$ cat config.mk
export PLATFORM = ihp-sg13g2
export DESIGN_NAME = vga_sync_gen
export DESIGN_NICKNAME = d
export VERILOG_FILES = /design/src/rtl/vga_sync_gen.sv
export SDC_FILE = /design/constraint.sdc
export NUM_CORES = 1
export LEC_CHECK = 0
export BUFFER_PORTS_ARGS = -buffer_cell sg13g2_buf_2
export CORE_MARGIN = 22
export CORE_UTILIZATION = 46
export DETAILED_ROUTE_END_ITERATION = 7
export MAX_ROUTING_LAYER = Metal4
export PLACE_DENSITY = 0.69
export SLEW_MARGIN = 20
export SYNTH_ARGS = -nofsm -noshare
export SYNTH_HDL_FRONTEND = slang
export SYNTH_SLANG_ARGS = --single-unit
$ cat constraint.sdc
create_clock -name clk -period 1.95 [get_ports clk]
set_input_delay 0.195 -clock clk [delete_from_list [all_inputs] [get_ports clk]]
set_output_delay 0.195 -clock clk [all_outputs]
set_load 0.01 [all_outputs]
$ cat src/rtl/vga_sync_gen.sv
// VGA raster timing: pixel-rate enable, scan counters, and registered sync/blanking
// flags derived from next-state counters so they always match pixel_x/pixel_y.
module vga_sync_gen #(
   parameter int CLK_DIV   = 4,
   parameter int H_DISPLAY = 640,
   parameter int H_FRONT   = 16,
   parameter int H_SYNC    = 96,
   parameter int H_BACK    = 48,
   parameter int V_DISPLAY = 480,
   parameter int V_FRONT   = 10,
   parameter int V_SYNC    = 2,
   parameter int V_BACK    = 33
) (
   input  logic       clk,
   input  logic       rst,
   output logic       hsync,
   output logic       vsync,
   output logic       video_on,
   output logic       p_tick,
   output logic [9:0] pixel_x,
   output logic [9:0] pixel_y,
   output logic       frame_start
);

   localparam int DIV_W = (CLK_DIV > 1) ? $clog2(CLK_DIV) : 1;
   // Totals must stay <= 1024 so the 10-bit counters cover the full raster.
   localparam int H_TOTAL = H_DISPLAY + H_FRONT + H_SYNC + H_BACK;
   localparam int V_TOTAL = V_DISPLAY + V_FRONT + V_SYNC + V_BACK;

   localparam logic [DIV_W-1:0] DIV_LAST = DIV_W'(CLK_DIV - 1);
   localparam logic [9:0] H_LAST  = 10'(H_TOTAL - 1);
   localparam logic [9:0] V_LAST  = 10'(V_TOTAL - 1);
   localparam logic [9:0] H_VIS   = 10'(H_DISPLAY);
   localparam logic [9:0] V_VIS   = 10'(V_DISPLAY);
   localparam logic [9:0] HS_LO   = 10'(H_DISPLAY + H_FRONT);
   localparam logic [9:0] HS_HI   = 10'(H_DISPLAY + H_FRONT + H_SYNC - 1);
   localparam logic [9:0] VS_LO   = 10'(V_DISPLAY + V_FRONT);
   localparam logic [9:0] VS_HI   = 10'(V_DISPLAY + V_FRONT + V_SYNC - 1);

   logic [DIV_W-1:0] div_cnt, div_nxt;
   logic [9:0]       x_nxt, y_nxt;
   logic             x_wrap, y_wrap;

   always_comb begin
      p_tick  = !rst && (div_cnt == DIV_LAST);
      div_nxt = (div_cnt == DIV_LAST) ? '0 : div_cnt + 1'b1;
      x_wrap  = (pixel_x == H_LAST);
      y_wrap  = (pixel_y == V_LAST);
      x_nxt   = pixel_x;
      y_nxt   = pixel_y;
      if (p_tick) begin
         x_nxt = x_wrap ? 10'd0 : pixel_x + 10'd1;
         if (x_wrap)
            y_nxt = y_wrap ? 10'd0 : pixel_y + 10'd1;
      end
   end

   // Flags are registered from x_nxt/y_nxt: zero lag relative to the counters.
   always_ff @(posedge clk or posedge rst) begin
      if (rst) begin
         div_cnt     <= '0;
         pixel_x     <= '0;
         pixel_y     <= '0;
         hsync       <= 1'b1;
         vsync       <= 1'b1;
         video_on    <= 1'b0;
         frame_start <= 1'b0;
      end else begin
         div_cnt     <= div_nxt;
         pixel_x     <= x_nxt;
         pixel_y     <= y_nxt;
         hsync       <= !((x_nxt >= HS_LO) && (x_nxt <= HS_HI));
         vsync       <= !((y_nxt >= VS_LO) && (y_nxt <= VS_HI));
         video_on    <= (x_nxt < H_VIS) && (y_nxt < V_VIS);
         frame_start <= p_tick && x_wrap && y_wrap;
      end
   end

endmodule

==> results_dict.tcl, run 1 <==
set metrics [dict create \
    fanout_violations 0 \
    clockBufferDepth 2 \
    grt_pass1_vias 1074 \
    drt_first_pass_iters 7 \
    syn_inst 141 \
    via_per_inst 6.15 \
    min_period_ns 1.56 \
    slew_violations 0 \
    core_um2 5210 \
    dieArea_um2 13600 \
    netlist_area_um2 2440 \
    ys_warn_count 1 \
    htreeDepth 2 \
    root_buffer "buf_4" \
    clock_skew_ns 0.00583 \
    grt_setup_unrepaired "false" \
    grt_max_degree 9 \
    comb_power_share 0.105 \
    worstHoldStart "div_cnt[1]$_DFF_PP0_" \
    avgSynthCellArea_um2 17.3 \
    clock_sinks 26 \
    antenna_found_initial 0 \
    worstPathArrival_ns 1.62 \
    p_sw_frac 0.195 \
    fin_tns_setup_ns 0 \
    hold_slack_ns 0.302 \
    portBuffers 26 \
    crit_top_cell "nor3_1" \
    finalSetupViolations 0 \
    ys_seq_area_frac 0.523 \
    rows 19 \
    finalCoreUtilization 0.532 \
    gp_congestion 0.654 \
    wl_per_cell_um 24.2 \
    taps 0 \
    drc 0 \
    ff2ff_setup_slack_ns 0.39 \
    final_cell_mix "26 x dfrbpq_1, 26 x buf_2, 16 x inv_1" \
    relSlewSlack 0.842 \
    p_int_mw 0.933 \
    vias 1082 \
    num_antenna_cells 0 \
    grt_overflow 0 \
    cts_made_buffers 5 \
    crit_type "register to register" \
    cts_hold_buf 0 \
    layout-drive-gt1-share 0.199 \
    r2r_end "pixel_x[9]$_DFF_PP0_" \
    finalHoldViolCount 0 \
    dp_slack_ns 0.371 \
    ff2ff_path_depth 6 \
    worst_ep_required_time_ns 2.02 \
    ys_types 29 \
    grt_pass1_wl_mm 6.80 \
    timing.rr.start "div_cnt[0]$_DFF_PP0_" \
    die_h_um 117 \
    ant_nets 0 \
    syn-num-nets 143 \
    status "finished, final reports clean" \
    startpoint_type "register" \
    clock_latency_ns 0.20 \
    top_usage_layer "Metal2" \
    max_freq_mhz 642 \
    clkPwrFrac 0.182 \
    drt_iter0_markers 86 \
    finalCritPeriodShare 0.799 \
    cts_tree "built" \
    routed_wl_mm 4.26 \
    switching_power_mw 0.225 \
    slowest_delay_ns 0.37 \
    io_pins 27 \
    leakagePower_nw 160 \
    cp_max_fo 8 \
    powerDensity_nw_per_um2 419 \
    clk_pin_slew_ns 0.05 \
    fin_ws_ns 0.392 \
    path_cells "nand3b_1 > nor3_1 > buf_1 > nand3_1 > nor3_1 > a221oi_1" \
    syn2layout_area_growth_pct 13.6 \
    crit_slowest_cell "nor3_1" \
    peakVddDrop_v 0.00470 \
    grtUsageTotal 0.0634 \
    end_kind "register" \
    sequentialPowerShare 0.713 \
    use_metal3 0.0711 \
    synth-seq-cells 26 \
    crit_path_start "div_cnt[0]$_DFF_PP0_" \
    metal4_usage 0 \
    cts_setup_buffers 0 \
    final_net_count 178 \
    floorplan.initialDensity 0.468 \
    die_w_um 117 \
    post_cts_resized 0 \
    dp_hpwl_mm 3.42 \
    min_path_cells 1 \
    min_path_type "register to register" \
    worst_pin_slew_ns 0.397 \
    worstHoldEndpoint "div_cnt[1]$_DFF_PP0_" \
    drv_cap 0 \
    metal2_usage 0.117 \
]
area by class of cell:
class                      count  area (um^2)
fill                         311         2440
sequential                    26         1270
clock buffer                   5         72.6
clock inverter                 2         10.9
timing repair buffer          32          279
inverter                      14         76.2
multi-input combinational     97         1050
state kept, by name (all words and copies together), names as in the netlist:
| register | cells |
|---|---|
| vsync | 1 |
| pixel_x | 10 |
| pixel_y | 10 |
| div_cnt | 2 |
| hsync | 1 |
| frame_start | 1 |
| video_on | 1 |
stage by stage:
stage / cells / total power, mW / area, um^2
finish: 176 / 1.16 / 2770
global route: 176 / 1.20 / 2770
CTS: 176 / 1.17 / 2770
detailed placement: 169 / 0.959 / 2680
global placement: 169 / 0.954 / 2680
floorplan: 141 / 0.891 / 2440
metal layers:
| layer | up-vias | wire length, um |
|---|---|---|
| Metal2 | 476 | 2320 |
| Metal3 | 26 | 1800 |
| Metal1 | 580 | - |
| Metal5 | - | 0 |
| Metal4 | 0 | 139 |
how the worst max path moves through the flow:
| stage | slack (ns) | endpoint | depth (start not counted) |
|---|---|---|---|
| CTS | 0.40 | pixel_x[9]$_DFF_PP0_ | 5 |
| detailed placement | 0.37 | pixel_x[9]$_DFF_PP0_ | 7 |
| global route | 0.27 | pixel_x[9]$_DFF_PP0_ | 6 |
| finish | 0.39 | pixel_x[9]$_DFF_PP0_ | 6 |
| global placement | 0.41 | pixel_x[9]$_DFF_PP0_ | 6 |
| floorplan | 0.67 | vsync$_DFF_PP1_ | 5 |
critical path: cells and delay by family, from the launching register on:
family,cells,cell delay (ns)
AOI/OAI and AO/OA,1,0.06
and+or+nand+nor,4,0.89
DFF,1,0.23
buffers and inverters,1,0.24
power groups by stage:
stage	Sequential [mW]	Combinational, mW	Clock [mW]
3_3_place_gp	0.831	0.123	0
5_1_grt	0.831	0.136	0.236
4_1_cts	0.824	0.126	0.217
2_1_floorplan	0.836	0.0556	0
6_report	0.825	0.122	0.211
3_5_place_dp	0.834	0.125	0
kinds of logic after synthesis:
group / after synthesis / synth area share
xor+xnor: 16 / 0.0953
mux: 1 / 0.00745
simple gates: 72 / 0.296
compound gates: 8 / 0.0343
flops: 26 / 0.523
buf+inv: 18 / 0.0447
synthesized netlist by cell type:
| library cell | instances | area, um^2 |
|---|---|---|
| dfrbpq_1 | 26 | 1270 |
| inv_1 | 14 | 76.2 |
| nand2_1 | 13 | 94.3 |
| xnor2_1 | 11 | 160 |
| nand3_1 | 10 | 90.7 |
| nor2_1 | 7 | 50.8 |
| nor3_1 | 7 | 63.5 |
| and4_1 | 6 | 87.1 |
| nand4_1 | 6 | 65.3 |
| nor4_1 | 5 | 54.4 |
| xor2_1 | 5 | 72.6 |
| a21oi_1 | 4 | 36.3 |
| or2_1 | 3 | 27.2 |
| a221oi_1 | 2 | 29.0 |
| and2_1 | 2 | 18.1 |
| and3_1 | 2 | 25.4 |
| buf_1 | 2 | 14.5 |
| buf_2 | 2 | 18.1 |
| nand2b_1 | 2 | 18.1 |
| o21ai_1 | 2 | 18.1 |
| or4_1 | 2 | 29.0 |
| mux2_1 | 1 | 18.1 |
| nand3b_1 | 1 | 12.7 |
| nor2_2 | 1 | 10.9 |
| nor2b_1 | 1 | 9.07 |
| nor2b_2 | 1 | 12.7 |
| nor3_2 | 1 | 16.3 |
| nor4_2 | 1 | 21.8 |
| or3_1 | 1 | 12.7 |
Note: power is estimated with default switching activity, not from simulation.
==> inputs of run 2 (changes only) <==
Settings changed: ABC_AREA set to 1, PLACE_DENSITY 0.69 to 0.7.
Clock period 1.95 ns to 1.5 ns, I/O delays scaled along.
==> run 2 against run 1 <==
Compared with the run above: global-route usage increased by 0.22 points; clock power increased by 30%; via count increased by 2.7%; synthesized area decreased by 4.7%; combinational power increased by 7%; critical endpoint is now pixel_y[8]$_DFF_PP0_; largest cell class unchanged.
==> results_dict.tcl, run 2 <==
set metrics [dict create \
    antenna_found_initial 0 \
    max_freq_mhz 734 \
    clock_sinks 26 \
    drc 0 \
    synth-seq-cells 26 \
    avgSynthCellArea_um2 15.5 \
    fin_tns_setup_ns 0 \
    crit_type "register to register" \
    finalSetupViolations 0 \
    worst_ep_required_time_ns 1.57 \
    clk_pin_slew_ns 0.04 \
    timing.rr.start "div_cnt[0]$_DFF_PP0_" \
    synth_common_cells "26 x dfrbpq_1, 26 x inv_1, 24 x nand2_1, 19 x nor2_1, 11 x nand3_1" \
    wl_per_cell_um 21.7 \
    grtUsageTotal 0.0656 \
    slew_violations 0 \
    ant_nets 0 \
    powerDensity_nw_per_um2 516 \
    synthTopCellsByArea "dfrbpq_1 55%, nand2_1 7.5%, inv_1 6.1%" \
    grt_pass1_vias 1106 \
    clock_latency_ns 0.20 \
    min_period_ns 1.36 \
    syn-num-nets 152 \
    final_net_count 199 \
    via_per_inst 5.64 \
    rows 18 \
    die_w_um 115 \
    ys_seq_area_frac 0.548 \
    top_regs "pixel_x: 10 flops, pixel_y: 10 flops, div_cnt: 2 flops" \
    final_cell_mix "27 x inv_1, 26 x buf_2, 24 x dfrbpq_1" \
    synthFlopType "dfrbpq_1" \
    leakagePower_nw 134 \
    synth_top_area_cell "dfrbpq_1" \
    startpoint_type "register" \
    clock_skew_ns 0.00574 \
    cts_hold_buf 0 \
    root_buffer "buf_4" \
    ff2ff_path_depth 9 \
    layout.cells.most_common "inv_1" \
    finalCritPeriodShare 0.908 \
    grt_overflow 0 \
    syn_inst 150 \
    taps 0 \
    clockBufferDepth 2 \
    layout-drive-gt1-share 0.228 \
    grt_max_degree 9 \
    grt_setup_unrepaired "false" \
    cts_made_buffers 5 \
    io_pins 27 \
    dpl_cell_area_um2 2600 \
    relSlewSlack 0.908 \
    core_um2 4800 \
    gp_congestion 0.593 \
    syn2layout_area_growth_pct 19.3 \
    die_h_um 115 \
    netlist_area_um2 2320 \
    design_area_um2 2770 \
    ys_types 19 \
    num_antenna_cells 0 \
    synth_top_area_frac 0.548 \
    min_path_type "primary input to async pin" \
    r2r_end "pixel_y[8]$_DFF_PP0_" \
    drt_iter0_markers 88 \
    grt_pass1_wl_mm 6.60 \
    ff2ff_setup_slack_ns 0.14 \
    peakVddDrop_v 0.00170 \
    fanout_violations 0 \
    vias 1111 \
    status "finished, final reports clean" \
    portBuffers 26 \
    cts_tree "built" \
    worstPathArrival_ns 1.43 \
    end_kind "register" \
    ys_warn_count 1 \
    cp_max_fo 5 \
    drv_cap 0 \
    floorplan.initialDensity 0.484 \
    htreeDepth 2 \
    routed_wl_mm 4.27 \
    fillers 291 \
    worst_pin_slew_ns 0.231 \
    finalHoldViolCount 0 \
    dieArea_um2 13200 \
    dp_hpwl_mm 3.28 \
    drt_first_pass_iters 4 \
]
run 2: worst max-delay path: stages, from the launching register on:
cell and delay (ns):
dfrbpq_2 0.21, nand2_1 0.07, nor2b_2 0.08, nand3_1 0.13, nor3_2 0.14, nand3_1 0.19, nor2_1 0.11, nand2_2 0.10
nor3_2 0.11, xnor2_1 0.10
run 2: routing by layer:
metal / vias up / global-route usage / wire, um
Metal1: 591 / - / -
Metal2: 500 / 0.124 / 2370
Metal4: 0 / 0 / 91
Metal3: 20 / 0.0710 / 1810
Metal5: - / - / 0
run 2: cell families after synthesis:
family / share of synthesized area
DFF: 0.548
and+or+nand+nor: 0.302
AOI/OAI and AO/OA: 0.0273
buffers and inverters: 0.0656
xor gates and xnor gates: 0.0563
run 2: how the worst max path moves through the flow:
stage               slack, ns                 start                    to
finish                   0.14  div_cnt[0]$_DFF_PP0_  pixel_y[8]$_DFF_PP0_
global route             0.01  div_cnt[0]$_DFF_PP0_  pixel_y[7]$_DFF_PP0_
CTS                      0.05  pixel_x[0]$_DFF_PP0_       hsync$_DFF_PP1_
detailed placement       0.05                   rst       hsync$_DFF_PP1_
global placement         0.09                   rst       hsync$_DFF_PP1_
floorplan                0.15                   rst  pixel_y[8]$_DFF_PP0_
run 2: stage by stage:
stage / setup WS [ns] / hold WS [ns] / power (mW) / util / instances
final: 0.138 / 0.174 / 1.43 / 0.577 / 197
after global routing: 0.00976 / 0.169 / 1.48 / 0.577 / 197
after CTS: 0.0493 / 0.170 / 1.44 / 0.559 / 189
after detailed placement: 0.0542 / 0.285 / 1.16 / 0.542 / 182
after global placement: 0.0939 / 0.270 / 1.16 / 0.542 / 182
after floorplan: 0.151 / 0.259 / 1.09 / - / 150
run 2: power by group:
| part | internal, mW | switching, mW | total, mW |
|---|---|---|---|
| Clock | 0.127 | 0.146 | 0.274 |
| Sequential | 0.981 | 0.0452 | 1.03 |
| Combinational | 0.0588 | 0.0715 | 0.130 |
| Total | 1.17 | 0.263 | 1.43 |
run 2: cell type report:
cell class | count | area (um^2) | share of cell area
Timing Repair Buffer | 40 | 337 | 0.122
Clock inverter | 2 | 10.9 | 0.00393
Multi-Input combinational cell | 97 | 918 | 0.331
Inverter | 27 | 154 | 0.0557
Clock buffer | 5 | 72.6 | 0.0262
Sequential cell | 26 | 1280 | 0.461
run 2: what timing repair did:
item	CTS	global route
endpoints found under the setup margin	0	5
gates resized for setup	0	7
setup buffers	0	8
==> inputs of run 3 (changes only) <==
Settings changed: CORE_UTILIZATION 46 to 44, PLACE_DENSITY 0.7 to 0.67.
Clock period 1.5 ns to 1.63 ns, I/O delays scaled along.
==> run 3 against run 2 <==
Compared with the run above: register-to-register slack better by 0.03 ns; critical path type unchanged; via count down 5.9%; sequential share of layout area rose by 1.6 points; largest cell class unchanged; non-clock buffer count fell by 10; sequential power fell by 9%; die area increased by 2.8%; highest routed layer unchanged; combinational power shrank 12%.
==> results_dict.tcl, run 3 (synthesis results as in run 2) <==
set metrics [dict create \
    antenna_found_initial 0 \
    num_antenna_cells 0 \
    worstPathArrival_ns 1.54 \
    taps 0 \
    relSlewSlack 0.873 \
    clock_skew_ns 0.00174 \
    r2r_end "hsync$_DFF_PP1_" \
    clockBufferDepth 2 \
    finalCritPeriodShare 0.896 \
    final_cell_mix "28 x inv_1, 26 x dfrbpq_1, 26 x buf_2" \
    routed_wl_mm 3.91 \
    path_cells "nand3_1 > nor3_2 > nand3_1 > nor2b_1 > nand2_1 > xnor2_1 > nand2_1 > nor2_1 > nand2_1 > nor2_1" \
    grt_max_degree 8 \
    drc 0 \
    hold_slack_ns 0.171 \
    htreeDepth 2 \
    powerDensity_nw_per_um2 488 \
    grt_pass1_vias 1037 \
    root_buffer "buf_4" \
    regArea_um2 1270 \
    grt_overflow 0 \
    clock_latency_ns 0.20 \
    max_freq_mhz 685 \
    drt_iter0_markers 26 \
    vias 1046 \
    crit_slowest_cell "dfrbpq_1" \
    cts_setup_buffers 0 \
    fanout_violations 0 \
    gp_congestion 0.632 \
    finalCoreUtilization 0.513 \
    die_h_um 117 \
    dp_hpwl_mm 3.21 \
    drt_first_pass_iters 4 \
    slowest_delay_ns 0.22 \
    wl_metal2_mm 2.02 \
    floorplan.initialDensity 0.446 \
    syn2layout_area_growth_pct 15.0 \
    crit_top_cell "nand2_1" \
    drv_cap 0 \
    wl_per_cell_um 20.9 \
    io_pins 27 \
    startpoint_type "register" \
    fin_tns_setup_ns 0 \
    post_cts_resized 0 \
    end_kind "register" \
    via_per_inst 5.59 \
    final_net_count 189 \
    ff2ff_setup_slack_ns 0.17 \
    crit_type "register to register" \
    wl_metal4_um 63 \
    cp_max_fo 4 \
    leakagePower_nw 168 \
    die_w_um 117 \
    crit_path_start "div_cnt[0]$_DFF_PP0_" \
    layout.cells.most_common "inv_1" \
    cts_tree "built" \
    cts_hold_buf 0 \
    top_regs "pixel_x: 10 flops, pixel_y: 10 flops, div_cnt: 2 flops" \
    ant_nets 0 \
    clk_pin_slew_ns 0.05 \
    clock_sinks 26 \
    total_power_mw 1.30 \
    status "finished, final reports clean" \
    rows 19 \
    worst_ep_required_time_ns 1.71 \
    dieArea_um2 13600 \
    fillers 308 \
    peakVddDrop_v 0.00604 \
    slew_violations 0 \
    wl_metal3_mm 1.82 \
    cts_made_buffers 5 \
    layout-drive-gt1-share 0.203 \
    min_period_ns 1.46 \
    finalSetupViolations 0 \
    grtUsageTotal 0.0587 \
    multi_input_area_um2 896 \
    grt_setup_unrepaired "false" \
    worst_pin_slew_ns 0.317 \
    min_path_type "primary input to async pin" \
    ff2ff_path_depth 10 \
    portBuffers 26 \
    finalHoldViolCount 0 \
    grt_pass1_wl_mm 6.28 \
    critPathCapture "hsync$_DFF_PP1_" \
    timing.rr.start "div_cnt[0]$_DFF_PP0_" \
    core_um2 5210 \
]
==> run 3: final cells by class <==
class | instances | share of cell area
clock buffers | 5 | 0.0272
clock inverters | 2 | 0.00408
inverters | 27 | 0.0571
multi-input cells | 97 | 0.336
flip-flops and latches | 26 | 0.477
repair buffers | 30 | 0.0992
==> run 3: critical path: cells and delay by family, from the launching register on <==
family        cells  cell delay (ns)
xor+xnor          1             0.15
flops             1             0.22
simple gates      9             0.97
==> run 3: routing by layer <==
metal   part of all wire  global-route usage  up-vias
Metal1                 -                   -      575
Metal2              0.52               0.103      456
Metal3              0.47              0.0690       15
Metal4             0.016                   0        0
Metal5                 0                   -        -
==> run 3: worst min path at each step <==
| stage | to | slack [ns] | cells after the start |
|---|---|---|---|
| after floorplan | div_cnt[0]$_DFF_PP0_ | 0.26 | 1 |
| after global placement | div_cnt[0]$_DFF_PP0_ | 0.27 | 1 |
| after detailed placement | div_cnt[1]$_DFF_PP0_ | 0.28 | 1 |
| after CTS | pixel_x[1]$_DFF_PP0_ | 0.16 | 2 |
| after global routing | pixel_x[0]$_DFF_PP0_ | 0.15 | 2 |
| final | pixel_x[1]$_DFF_PP0_ | 0.17 | 2 |
==> run 3: per-stage QoR <==
step	cell area (um^2)	worst slack (ns)	instances
after floorplan	2320	0.268	150
after global placement	2590	0.204	180
after detailed placement	2590	0.160	180
after CTS	2670	0.170	187
after global routing	2670	0.0108	187
final	2670	0.170	187
==> run 3: power breakdown <==
group / switching [mW] / internal (mW)
Sequential: 0.0372 / 0.901
Clock: 0.133 / 0.117
Combinational: 0.0616 / 0.0527
